File: src/rtl/mul_pkg.sv
// Shared definitions for the radix-4 Booth multiply path: digit encoding,
// accumulator FSM states and the default digit count.
package mul_pkg;

  localparam int unsigned DIGITS = 16;

  localparam int unsigned NEG_BIT = 2;
  localparam int unsigned MAG_MSB = 1;
  localparam int unsigned MAG_LSB = 0;

  localparam logic [1:0] DIG_ZERO = 2'd0;
  localparam logic [1:0] DIG_ONE  = 2'd1;
  localparam logic [1:0] DIG_TWO  = 2'd2;

  typedef enum logic [1:0] {
    StIdle,
    StAccum,
    StDone
  } state_e;

endpackage

File: src/rtl/booth_pp_gen.sv
// Combinational radix-4 Booth partial product: selects 0/M/2M from the digit,
// applies the sign, and aligns it to digit position count_i.
module booth_pp_gen
  import mul_pkg::*;
#(
  parameter int unsigned WIDTH = 32,
  parameter int unsigned CntW  = 4
) (
  input  logic [WIDTH-1:0]   m_reg_i,
  input  logic [2:0]         digit_i,
  input  logic [CntW-1:0]    count_i,
  output logic [2*WIDTH-1:0] pp_o
);

  logic [2*WIDTH-1:0] m_ext;
  logic [2*WIDTH-1:0] sel;
  logic [2*WIDTH-1:0] signed_sel;

  always_comb begin
    m_ext = {{WIDTH{m_reg_i[WIDTH-1]}}, m_reg_i};
    unique case (digit_i[MAG_MSB:MAG_LSB])
      DIG_ZERO: sel = '0;
      DIG_ONE:  sel = m_ext;
      DIG_TWO:  sel = m_ext << 1;
      default:  sel = '0;  // mag 3 is illegal and contributes nothing
    endcase
    signed_sel = digit_i[NEG_BIT] ? -sel : sel;
    pp_o       = signed_sel << {count_i, 1'b0};
  end

endmodule

File: src/rtl/booth_pp_accumulator.sv
// Sequential radix-4 Booth accumulator: sums one partial product per accepted
// digit (LSB digit first) and publishes the 2*WIDTH product with a done pulse.
module booth_pp_accumulator
  import mul_pkg::*;
#(
  parameter int unsigned WIDTH = 2 * DIGITS
) (
  input  logic               clk,
  input  logic               clr_n,
  input  logic               start,
  input  logic [WIDTH-1:0]   multiplicand,
  input  logic               digit_valid,
  input  logic [2:0]         digit,
  output logic               digit_ready,
  output logic               busy,
  output logic               done,
  output logic [2*WIDTH-1:0] product
);

  localparam int unsigned NumDigits = WIDTH / 2;
  localparam int unsigned CntW      = $clog2(NumDigits);

  state_e             state_q, state_d;
  logic [2*WIDTH-1:0] acc_q, acc_d;
  logic [2*WIDTH-1:0] product_q, product_d;
  logic [WIDTH-1:0]   m_q, m_d;
  logic [CntW-1:0]    count_q, count_d;
  logic [2*WIDTH-1:0] pp;
  logic [2*WIDTH-1:0] acc_sum;

  booth_pp_gen #(
    .WIDTH (WIDTH),
    .CntW  (CntW)
  ) u_pp_gen (
    .m_reg_i (m_q),
    .digit_i (digit),
    .count_i (count_q),
    .pp_o    (pp)
  );

  assign acc_sum = acc_q + pp;

  always_comb begin
    state_d     = state_q;
    acc_d       = acc_q;
    product_d   = product_q;
    m_d         = m_q;
    count_d     = count_q;
    digit_ready = 1'b0;
    busy        = 1'b0;
    done        = 1'b0;
    unique case (state_q)
      StIdle: begin
        if (start) begin
          m_d     = multiplicand;
          acc_d   = '0;
          count_d = '0;
          state_d = StAccum;
        end
      end
      StAccum: begin
        busy        = 1'b1;
        digit_ready = 1'b1;
        if (digit_valid) begin
          acc_d   = acc_sum;
          count_d = count_q + 1'b1;
          // Product is registered on entry to StDone so it is visible with done.
          if (count_q == CntW'(NumDigits - 1)) begin
            product_d = acc_sum;
            state_d   = StDone;
          end
        end
      end
      StDone: begin
        done    = 1'b1;
        state_d = StIdle;
      end
      default: state_d = StIdle;
    endcase
  end

  always_ff @(posedge clk or negedge clr_n) begin
    if (!clr_n) begin
      state_q   <= StIdle;
      acc_q     <= '0;
      product_q <= '0;
      m_q       <= '0;
      count_q   <= '0;
    end else begin
      state_q   <= state_d;
      acc_q     <= acc_d;
      product_q <= product_d;
      m_q       <= m_d;
      count_q   <= count_d;
    end
  end

  assign product = product_q;

endmodule

File: config.mk
export PLATFORM = asap7
export DESIGN_NAME = booth_pp_accumulator
export DESIGN_NICKNAME = d
export VERILOG_FILES = /design/src/rtl/mul_pkg.sv /design/src/rtl/booth_pp_gen.sv /design/src/rtl/booth_pp_accumulator.sv
export SDC_FILE = /design/constraint.sdc
export NUM_CORES = 1
export LEC_CHECK = 0
export BUFFER_PORTS_ARGS = -buffer_cell BUFx2_ASAP7_75t_R
export CAP_MARGIN = 20
export CORE_AREA = 1 1 21.3 31.5
export CORNER = BC
export CTS_CLUSTER_SIZE = 24
export DETAILED_ROUTE_END_ITERATION = 12
export DIE_AREA = 0 0 22.3 32.5
export PLACE_DENSITY = 0.69
export SKIP_CTS_REPAIR_TIMING = 1
export SLEW_MARGIN = 20
export SYNTH_ARGS = -nofsm -noshare
export SYNTH_HDL_FRONTEND = slang
export SYNTH_SLANG_ARGS = --single-unit
export TNS_END_PERCENT = 100
File: constraint.sdc
# times in ps, capacitances in fF
create_clock -name clk -period 770 [get_ports clk]
set_input_delay 192.5 -clock clk [delete_from_list [all_inputs] [get_ports clk]]
set_output_delay 192.5 -clock clk [all_outputs]
set_load 2 [all_outputs]
Word-level counts from Yosys, hierarchy flattened
Index checks and enable logic that the tools add are counted.
{ "totals": {"output_inout_bits": 67, "elab_cells": 37, "ff_bits": 166, "inputBits": 39} }
{ "op_classes": {"muxes": 14, "n_eq_ne": 8, "shifts": 1, "n_reduce_logical": 6, "n_addsub": 3} }
{ "ops": {"columns": ["op", "n"], "rows": [
  ["$pmux 64 s2", 2],
  ["$mux 64", 3],
  ["$add 64x64->64", 1],
  ["$neg 64->64", 1],
  ["$shl 64x5->64", 1],
  ["$reduce_and 3->1", 3],
  ["$mux 4", 2],
  ["$pmux 4 s2", 1],
  ["$mux 2", 3],
  ["$ne 2x2->1 const B", 3],
  ["$add 4x1->4 const B", 1],
  ["$eq 2x1->1 const B", 2],
  ["$eq 2x2->1 const B", 2],
  ["$eq 4x4->1 const B", 1],
  ["$pmux 2 s2", 1],
  ["$logic_not 2->1", 1],
  ["$mux 1", 2],
  ["$reduce_and 2->1", 1],
  ["$reduce_bool 2->1", 1]
]} }

Logic depth before layout (Yosys ltp)
Gate-level depths: netlist (run 1).
{ "logic_depth": {"word_depth": 8, "mapped_depth": 24, "mapped_depth_nobuf": 21} }

Cells and area by module
From an unflattened synthesis (run 1), not the netlist that was laid out.
{ "unflattened": {"hier_cells": 2135, "hier_area_um2": 264.233} }
{ "modules_own_cells": {"columns": ["module", "seq_area_each_um2", "area_per_inst_um2", "cells_each", "n_inst"], "rows": [
  ["booth_pp_accumulator", 62.927, 192.427, 1480, 1],
  ["booth_pp_gen", 0.000, 71.806, 655, 1]
]} }

Worst setup path before layout (run 1)
No wires, ideal clock.
{ "synth_timing": {"path_type": "input to register", "from": "in digit[0]", "to": "reg acc_q[55]", "t_arrival_ps": 683.1, "n_path_buf": 4, "cell_stages": 24, "required_time_ps": 754.2, "setup_ps": 15.8, "path_slack_ps": 71.1, "cell_sequence": "BUFx6f BUFx6f NAND2x2 BUFx3 BUFx2 OA211x2 OA211x2 OR3x1 INVx1 FAx1 INVx1 OA211x2 MAJx2 AO32x1 AO221x1 AO211x2 AO31x2 AO21x1 OAI21x1 AO21x1 AND4x1 OA31x2 XNOR2x2 OAI22x1"} }
{ "synth_via": {"elab_chain_len": 8, "elab_cells_between_ends": 9, "cone_classes": "2 x add/sub; 2 x eq/ne; 1 x shift; 4 x mux"} }
{ "synth_lines": {"columns": ["item", "line", "rtl"], "rows": [
  ["from (decl)", "booth_pp_accumulator.sv:13", "input logic [2:0] digit,"],
  ["$eq 2x2->1 or $eq 2x1->1 (tied branches)", "booth_pp_gen.sv:21", "unique case (digit_i[MAG_MSB:MAG_LSB])"],
  ["$pmux 64 s2 *", "booth_pp_gen.sv:21", null],
  ["$neg 64->64", "booth_pp_gen.sv:27", "signed_sel = digit_i[NEG_BIT] ? -sel : sel;"],
  ["$mux 64 *", "booth_pp_gen.sv:27", null],
  ["$shl 64x5->64 *", "booth_pp_gen.sv:28", "pp_o = signed_sel << {count_i, 1'b0};"],
  ["$add 64x64->64 *", "booth_pp_accumulator.sv:41", "assign acc_sum = acc_q + pp;"],
  ["$mux 64 *", "booth_pp_accumulator.sv:64", "if (digit_valid) begin"],
  ["$pmux 64 s2 *", "booth_pp_accumulator.sv:52", "unique case (state_q)"],
  ["to (signal assigned)", "booth_pp_accumulator.sv:85", "acc_q <= '0;"],
  ["to (signal assigned)", "booth_pp_accumulator.sv:91", "acc_q <= acc_d;"],
  ["to (decl)", "booth_pp_accumulator.sv:24", "logic [2*WIDTH-1:0] acc_q, acc_d;"]
]} }
Mark *: on every way between the ends. The rest lies on a longest branch, timed or not. The select of a mux whose other input is x is not followed.
A chain may end at the register's enable or synchronous reset.

Worst setup path after layout (run 1)
{ "layout_timing": {"from": "in digit[0]", "to": "reg product_q[62] (netlist: product[62])"} }
{ "layout_via": {"elab_chain_len": 6, "elab_cells_between_ends": 7, "cone_classes": "2 x add/sub; 2 x eq/ne; 1 x shift; 2 x mux"} }
{ "layout_lines": {"columns": ["item", "line", "rtl"], "rows": [
  ["$eq 2x2->1 or $eq 2x1->1 (tied branches)", "booth_pp_gen.sv:21", null],
  ["$pmux 64 s2 *", "booth_pp_gen.sv:21", null],
  ["$neg 64->64", "booth_pp_gen.sv:27", null],
  ["$mux 64 *", "booth_pp_gen.sv:27", null],
  ["$shl 64x5->64 *", "booth_pp_gen.sv:28", null],
  ["$add 64x64->64 *", "booth_pp_accumulator.sv:41", null],
  ["to (signal assigned)", "booth_pp_accumulator.sv:92", "product_q <= product_d;"],
  ["to (decl)", "booth_pp_accumulator.sv:25", "logic [2*WIDTH-1:0] product_q, product_d;"]
]} }
Mark *: on every way between the ends. The rest lies on a longest branch, timed or not.

==> flow_summary.ini, run 1 <==
[synthesis]
async_reset_ff_share_pct = 100.0
yosysMostFrequentCell = AO21x1
synth_top_area_share_pct = 20.71
yosysWarnings = 1
yosys_most_used_dff = DFFASRHQNx1
ys_top_cells_by_count = AO21x1 (172), DFFASRHQNx1 (166), INVx1 (157)
synth_top_cell_by_area = DFFASRHQNx1
synth-adder-area-share_pct = 1.862
synth_area_um2 = 303.8
synth.yosys.seq_area_share_pct = 20.71
synth.area.top_cells = DFFASRHQNx1 (21%), AO21x1 (5.0%), OA21x2 (4.8%)
syn_inst = 2430
synth_comb_area_leader = compound AO/OA/AOI/OAI gates
ys_ff_latch = 166
synthDistinctLibCells = 52
avgSynthCellArea_um2 = 0.1250
synth-xor-area-share_pct = 6.051
synth_compound_area_share_pct = 34.83
synth-simple-area-share_pct = 30.02

[sta]
hold_violations = 0
rsz0062_at_grt = no
fin_crit_ps = 699.7
maxSlewViolCount = 0
slew_headroom_pct = 33.70
fin_skew_ps = 9.765
setup_violations = 0
setup_slack_ps = 70.30
period_share_pct = 90.87
worst_pin_slew_ps = 212.2
setup-tns-final_ps = 0
clock.fmax_ghz = 1.429

[setup_path]
crit_family = simple AND/OR/NAND/NOR gates
worstPathArrival_ps = 744
crit_buf_inv = 3
path_class = in -> reg
worstSetupEndpointType = flip-flop
worstSetupStartpointType = input pin
path_cells = BUFx2, BUFx3, AND2x2, AOI21x1, OA21x2, OR4x1, BUFx3, OR5x1, OA211x2, AOI211x1, NOR2x1, AOI21x1, XNOR2x2, AND2x2, AND2x2, AND4x1, AO21x1, OR3x1, OA211x2, OA211x2
worstPathRequired_ps = 815
cpPeakStageDelay_ps = 49
crit_slowest_cell = OR4x1
cp_max_fo = 13

[place]
io_buffers = 105
gp_congestion = 0.6704
dp_hpwl_um = 7209
dpl_worst_slack_ps = 22.51
dpl.cell_count = 2791

[status]
status = completed

[cells_and_area]
antenna_cells = 0
drive_above_1_share_pct = 33.09
n_fill_cell = 3278
area_growth_pct = 6.891
multi_input_area_um2 = 221.1
nets = 2627
seq_area_um2 = 62.93
fin_util_pct = 53.04
layout.cells.non_filler = 2823

[floorplan]
initial_core_util_pct = 49.62
core_um2 = 612.4
dieArea_um2 = 724.8
num_rows = 112
die_w_um = 22.30
die_height_um = 32.50
pin_count = 106

[routing]
wire_per_inst_um = 3.150
wl_m3_um = 4918
wl_m4_um = 775
viasPerCell = 9.077
wl_m2_um = 2720
ant_nets = 0
first_pass_iters = 4
via_count = 25620
drt_first_iter_violations = 676
route.detailed.drc = 0
totalWireLength_um = 8893

[clock_network]
h-tree-depth = 4
cts.path.max_buffers = 2
path_clk_slew_ps = 15
cts_tree = built
worstSkewPairLatency_ps = 69
cts_buffers = 17
cts_sinks = 166
cts_root_buffer = BUFx8

[global_route]
track_usage_pct = 14.34
grt-ovfl-total = 0
grt_start_max_net_pins = 76
grt_pass1_wl_um = 13010
grt_pass1_vias = 22530

[flow_run]
maxCapViolations = 0

[min_path]
min_path_type = reg -> reg
==> state kept, by name, summed over array words and instances (netlist names) <==
name     flops
m_q         32
count_q      4
product     64
acc_q       64
state_q      2
==> layer usage <==
metal | global-route usage [%] | up-vias | part of all wire, %
M5 | 5.642 | 6 | 5.4
M2 | 27.74 | 14310 | 31
M7 | 0 | - | 0
M6 | 0 | 0 | 0.011
M1 | - | 9179 | -
M3 | 33.15 | 1833 | 55
M4 | 2.554 | 292 | 8.7
==> cells by family (layout without fill, tap and decap cells) <==
logic type | after synthesis | in the layout
flops | 166 | 166
fa+ha+maj | 42 | 42
simple gates | 952 | 952
buf+inv | 326 | 330
compound gates | 829 | 829
xor+xnor | 114 | 114
other cells | 1 | 166
==> path summary, 6_finish.rpt <==
check | from | endpoint | slack, ps | depth (start not counted)
worst min register to register | product[18] | product[18] | 39 | 1
max in group asynchronous | clr_n | acc_q[35] | 504 | 2
worst max register to register | count_q[3] | acc_q[55] | 144 | 18
min in group asynchronous | clr_n | product[39] | 129 | 1
worst min-delay path | product[18] | product[18] | 39 | 1
worst max-delay path | digit[0] | product[62] | 70 | 20
==> cell type report <==
| cell class | count | share of cell area, % |
|---|---|---|
| clock buffers | 18 | 1.706 |
| inverters | 159 | 2.164 |
| tie cells | 166 | 2.236 |
| multi-input cells | 1937 | 68.08 |
| clock inverters | 14 | 1.077 |
| flip-flops and latches | 166 | 19.38 |
| well taps | 224 | 2.011 |
| repair buffers | 139 | 3.349 |
==> layout by cell type, fill, tap and decap left out, types with 65 or more instances in the layout <==
master / count
XNOR2x2: 89
OA21x2: 144
DFFASRHQNx1: 166
TIEHIx1: 166
INVx1: 155
BUFx2: 104
NOR2x1: 99
AO21x1: 172
AND4x1: 65
NAND2x1: 152
AND2x2: 156
OR3x1: 137
OAI21x1: 65
AND3x1: 117
==> stage by stage <==
stage	hold WS, ps	cell area, um2
floorplan	36.87	311.1
global placement	38.56	315.7
detailed placement	38.87	315.7
CTS	39.07	324.8
global route	40.12	324.8
finish	39.02	324.8
Power of run 1 is left out: the tool's default activity adds up to more than one toggle a clock period on the data nets, which glitch-free logic cannot reach.
==> inputs of run 2 (changes only) <==
Settings changed: CORE_AREA 1 1 21.3 31.5 to 1 1 19.9 29.5, DIE_AREA 0 0 22.3 32.5 to 0 0 20.9 30.5, SYNTH_HIERARCHICAL from default to 1, SYNTH_MINIMUM_KEEP_SIZE from default to 0.
==> run 2 against run 1 <==
  * Register-to-register slack better by 12 ps
  * Count of clock-buffer cells in the layout increased by 2
  * Final cell count decreased by 9.1%
  * Worst hold slack better by 3.6 ps
  * Area after synthesis down 13%
  * Via count decreased by 18%
  * Core utilization up 0.69 points
  * First-iteration DRC count shrank 20%
  * Global-route usage shrank 1.8 points
  * Critical path type unchanged
  * Largest cell class unchanged
==> flow_summary.ini, run 2 <==
[clock_network]
h-tree-depth = 4
cts_buffers = 17
cts_sinks = 166
cts.path.max_buffers = 2
worstSkewPairLatency_ps = 64
cts_tree = built
path_clk_slew_ps = 12
cts_root_buffer = BUFx8

[routing]
route.detailed.drc = 0
via_count = 20920
drt_first_iter_violations = 539
viasPerCell = 8.152
first_pass_iters = 4
ant_nets = 0
totalWireLength_um = 6700
wire_per_inst_um = 2.611

[synthesis]
yosysWarnings = 33
syn_inst = 2135
synthDistinctLibCells = 54
avgSynthCellArea_um2 = 0.1238
yosys_most_used_dff = DFFASRHQNx1
ys_top_cells_by_count = AND2x2 (216), INVx1 (212), AO21x1 (203)
async_reset_ff_share_pct = 100.0
synth.area.top_cells = DFFASRHQNx1 (24%), AND2x2 (7.2%), AO21x1 (6.7%)
ys_ff_latch = 166
synth.yosys.seq_area_share_pct = 23.82
yosysMostFrequentCell = AND2x2
synth_area_um2 = 264.2
synth_top_area_share_pct = 23.82
synth_top_cell_by_area = DFFASRHQNx1

[floorplan]
dieArea_um2 = 637.5
die_w_um = 20.90
initial_core_util_pct = 49.46
die_height_um = 30.50
core_um2 = 534.3
num_rows = 105
pin_count = 106

[sta]
setup_violations = 0
clock.fmax_ghz = 1.414
setup-tns-final_ps = 0
slew_headroom_pct = 32.10
maxSlewViolCount = 0
fin_skew_ps = 6.694
worst_pin_slew_ps = 217.3
rsz0062_at_grt = no
period_share_pct = 91.84
fin_crit_ps = 707.1
hold_violations = 0

[flow_run]
maxCapViolations = 0

[global_route]
grt-ovfl-total = 0
grt_start_max_net_pins = 84
grt_pass1_wl_um = 10130
grt_pass1_vias = 18790
track_usage_pct = 12.54

[setup_path]
timing.rr.end = product[63]
worstSetupStartpointType = input pin
worstPathArrival_ps = 751
timing.rr.start = m_q[0]
path_class = in -> reg
reg2regPathDepth = 21
worstSetupEndpointType = flip-flop
worstPathRequired_ps = 814
reg2reg_slack_ps = 156
cp_max_fo = 29

[min_path]
worstHoldEndpoint = count_q[3]
min_path_type = reg -> reg
min-delay-start = count_q[3]
hold_path_depth = 1

[cells_and_area]
drive_above_1_share_pct = 39.09
antenna_cells = 0
final_common_cell = AND2x2
final_cell_mix = AND2x2 (216), INVx1 (211), AO21x1 (203)
nets = 2383
area_growth_pct = 8.636
fin_util_pct = 53.73

[place]
io_buffers = 105
dp_hpwl_um = 5354
gp_congestion = 0.6283

[status]
status = completed
-- run 2: cell count changes after synthesis, sizes merged, moves of 53 or more --
| cell | change |
|---|---|
| OR2 | +54 |
| NAND2 | -58 |
| AND2 | +62 |
| BUF | -60 |
| INV | +55 |
| AO22 | +53 |
| OR3 | -71 |
-- run 2: how the worst max path moves through the flow --
stage,start,end,cells past startpoint,slack [ps]
after CTS,digit[1],product[63],22,77
after floorplan,digit[1],acc_q[61],22,92
after global placement,digit[1],product[63],22,19
after global routing,digit[1],product[63],22,61
after detailed placement,digit[1],product[63],22,15
final,digit[1],product[63],22,63
-- run 2: cells by family after synthesis --
group | Yosys count | synth area share [%]
and+or+nand+nor | 736 | 25.81
buffers and inverters | 321 | 6.925
xor gates and xnor gates | 151 | 9.220
adders and majority gates | 30 | 1.517
AOI/OAI and AO/OA | 730 | 32.69
other | 1 | 0.01655
DFF | 166 | 23.82
-- run 2: cell type report --
class	count	area [um2]
fillers	2923	247.2
multi-input cells	1647	183.0
flip-flops and latches	166	62.93
repair buffers	131	10.24
inverters	214	9.404
tie cells	166	7.261
well taps	210	6.124
clock buffers	20	5.788
clock inverters	12	2.318
-- run 2: worst max-delay path, stage by stage --
cell and delay (ps):
BUFx2 14, INVx1 13, AND2x2 38, BUFx3 38
AO22x1 37, OR2x2 21, OA21x2 20, OR4x1 26
AND4x1 18, AO222x2 35, OR2x2 21, AO22x1 33
XNOR2x2 28, AND2x2 18, AND3x1 28, NAND2x1 10
AO21x1 16, OA211x2 32, OA211x2 28, XNOR2x1 23
XNOR2x1 20, AO21x2 17
-- run 2: through the flow --
stage	instance area (um2)	hold WS (ps)	setup slack, ps	std cells
after floorplan	271.5	40.03	92.43	2300
after global placement	278.9	42.18	19.21	2534
after detailed placement	278.9	42.61	14.98	2534
after CTS	287.1	42.89	77.38	2566
after global routing	287.1	43.69	60.64	2566
final	287.1	42.66	62.86	2566
-- run 2: layer usage --
layer / wire [um] / global-route usage (%) / vias to the layer above / share of wire (%)
M4: 552 / 2.473 / 153 / 8.2
M3: 3641 / 28.33 / 1183 / 54
M6: 0 / 0 / 6 / 0
M7: 5 / 0 / - / 0.075
M2: 2223 / 25.69 / 11770 / 33
M5: 276 / 3.965 / 6 / 4.1
M1: - / - / 7800 / -
Power of run 2 is left out for the same reason.
==> inputs of run 3 (changes only) <==
Settings changed: CORE_AREA 1 1 19.9 29.5 to 1 1 23.6 35, DIE_AREA 0 0 20.9 30.5 to 0 0 24.6 36, PLACE_DENSITY 0.69 to 0.52.
==> run 3 against run 2 <==
  * Non-clock buffer count is 7 higher
  * Final cell count is 1.8% higher
  * Setup slack worse by 11 ps
  * Clock skew is 1.1 ps higher
  * Critical path depth is 1 higher
  * Fmax is 1.6% lower
  * Design area is 0.55% higher
  * Via count is 0.82% lower
  * Core utilization is 16 points lower
  * Global-route usage is 2.7 points lower
  * Sequential cell count stayed put
  * Count of clock-buffer cells in the layout is 2 higher
  * Highest routed layer unchanged
==> flow_summary.ini, run 3 (synthesis gave the netlist of run 2 again) <==
[status]
status = completed

[routing]
totalWireLength_um = 7319
wl_m4_um = 439
drt_first_iter_violations = 478
wire_per_inst_um = 2.801
viasPerCell = 7.940
via_count = 20750
wl_m2_um = 2665
first_pass_iters = 4
ant_nets = 0
route.detailed.drc = 0
wl_m3_um = 4002

[sta]
fin_crit_ps = 718.5
slew_headroom_pct = 18.37
rsz0062_at_grt = no
hold_ws_ps = 43.87
setup-tns-final_ps = 0
setup_slack_ps = 51.48
hold_violations = 0
clock.fmax_ghz = 1.392
fin_skew_ps = 7.765
worst_pin_slew_ps = 261.2
setup_violations = 0
maxSlewViolCount = 0
period_share_pct = 93.31

[place]
io_buffers = 105
gp_congestion = 0.6220
dpl_worst_slack_ps = 4.190
dpl.cell_count = 2581
dp_hpwl_um = 5844

[clock_network]
cts_root_buffer = BUFx8
cts_buffers = 17
cts.path.max_buffers = 2
cts_sinks = 166
h-tree-depth = 4
path_clk_slew_ps = 11
worstSkewPairLatency_ps = 66
cts_tree = built

[global_route]
track_usage_pct = 9.805
grt_pass1_wl_um = 10860
grt_pass1_vias = 18890
grt_start_max_net_pins = 85
grt-ovfl-total = 0

[cells_and_area]
layout.cells.non_filler = 2613
final_common_cell = AND2x2
nets = 2390
antenna_cells = 0
n_fill_cell = 3833
drive_above_1_share_pct = 39.27
final_cell_mix = AND2x2 (216), INVx1 (211), AO21x1 (203)
area_growth_pct = 9.237

[floorplan]
die_w_um = 24.60
core_um2 = 761.8
num_rows = 125
pin_count = 106
dieArea_um2 = 885.6
initial_core_util_pct = 34.69
die_height_um = 36

[min_path]
hold_path_depth = 1
min_path_type = reg -> reg

[flow_run]
maxCapViolations = 0

[setup_path]
path_class = in -> reg
cp_max_fo = 27
worstSetupEndpointType = flip-flop
worstSetupStartpointType = input pin
worstPathRequired_ps = 814
worstPathArrival_ps = 762
reg2regPathDepth = 21
[run 3: critical path, stage by stage]
cell and delay, ps:
BUFx2 14, INVx1 13, AND2x2 30, BUFx6f 24, BUFx3 28, AO22x1 37
OR2x2 21, OA21x2 20, OR4x1 26, AND4x1 19, AO222x2 36, OR2x2 21
AO22x1 33, XNOR2x2 28, AND2x2 18, AND3x1 28, NAND2x1 11, AO21x1 17
OA211x2 33, OA211x2 28, XNOR2x1 23, XNOR2x1 20, AO21x2 17
[run 3: layout make-up]
type	count	area (um2)	share of cell area, %
tie	166	7.261	2.516
tap	250	7.290	2.526
inverter	214	9.404	3.258
sequential	166	62.93	21.80
clock buffer	22	6.255	2.167
timing repair buffer	138	10.91	3.778
clock inverter	10	1.604	0.5556
multi-input combinational	1647	183.0	63.40
[run 3: worst paths after layout]
| path | startpoint | endpoint | slack [ps] |
|---|---|---|---|
| min in group asynchronous | clr_n | product[10] | 131 |
| worst min register to register | acc_q[12] | acc_q[12] | 44 |
| worst min-delay path | acc_q[12] | acc_q[12] | 44 |
| max in group asynchronous | clr_n | product[56] | 514 |
| worst max-delay path | digit[1] | product[63] | 51 |
| worst max register to register | m_q[0] | product[63] | 150 |
[run 3: through the flow]
step | util (%) | area (um2)
after global routing | 37.89 | 288.6
after detailed placement | 36.86 | 280.8
after CTS | 37.89 | 288.6
after global placement | 36.86 | 280.8
final | 37.89 | 288.6
after floorplan | - | 271.5
[run 3: metal layers]
layer	GRT usage, %	part of all wire, %
M2	20.10	36
M5	2.466	2.5
M4	1.840	6.0
M6	0.007003	0.027
M7	0.2865	0.34
M3	22.53	55
Power of run 3 is left out for the same reason.
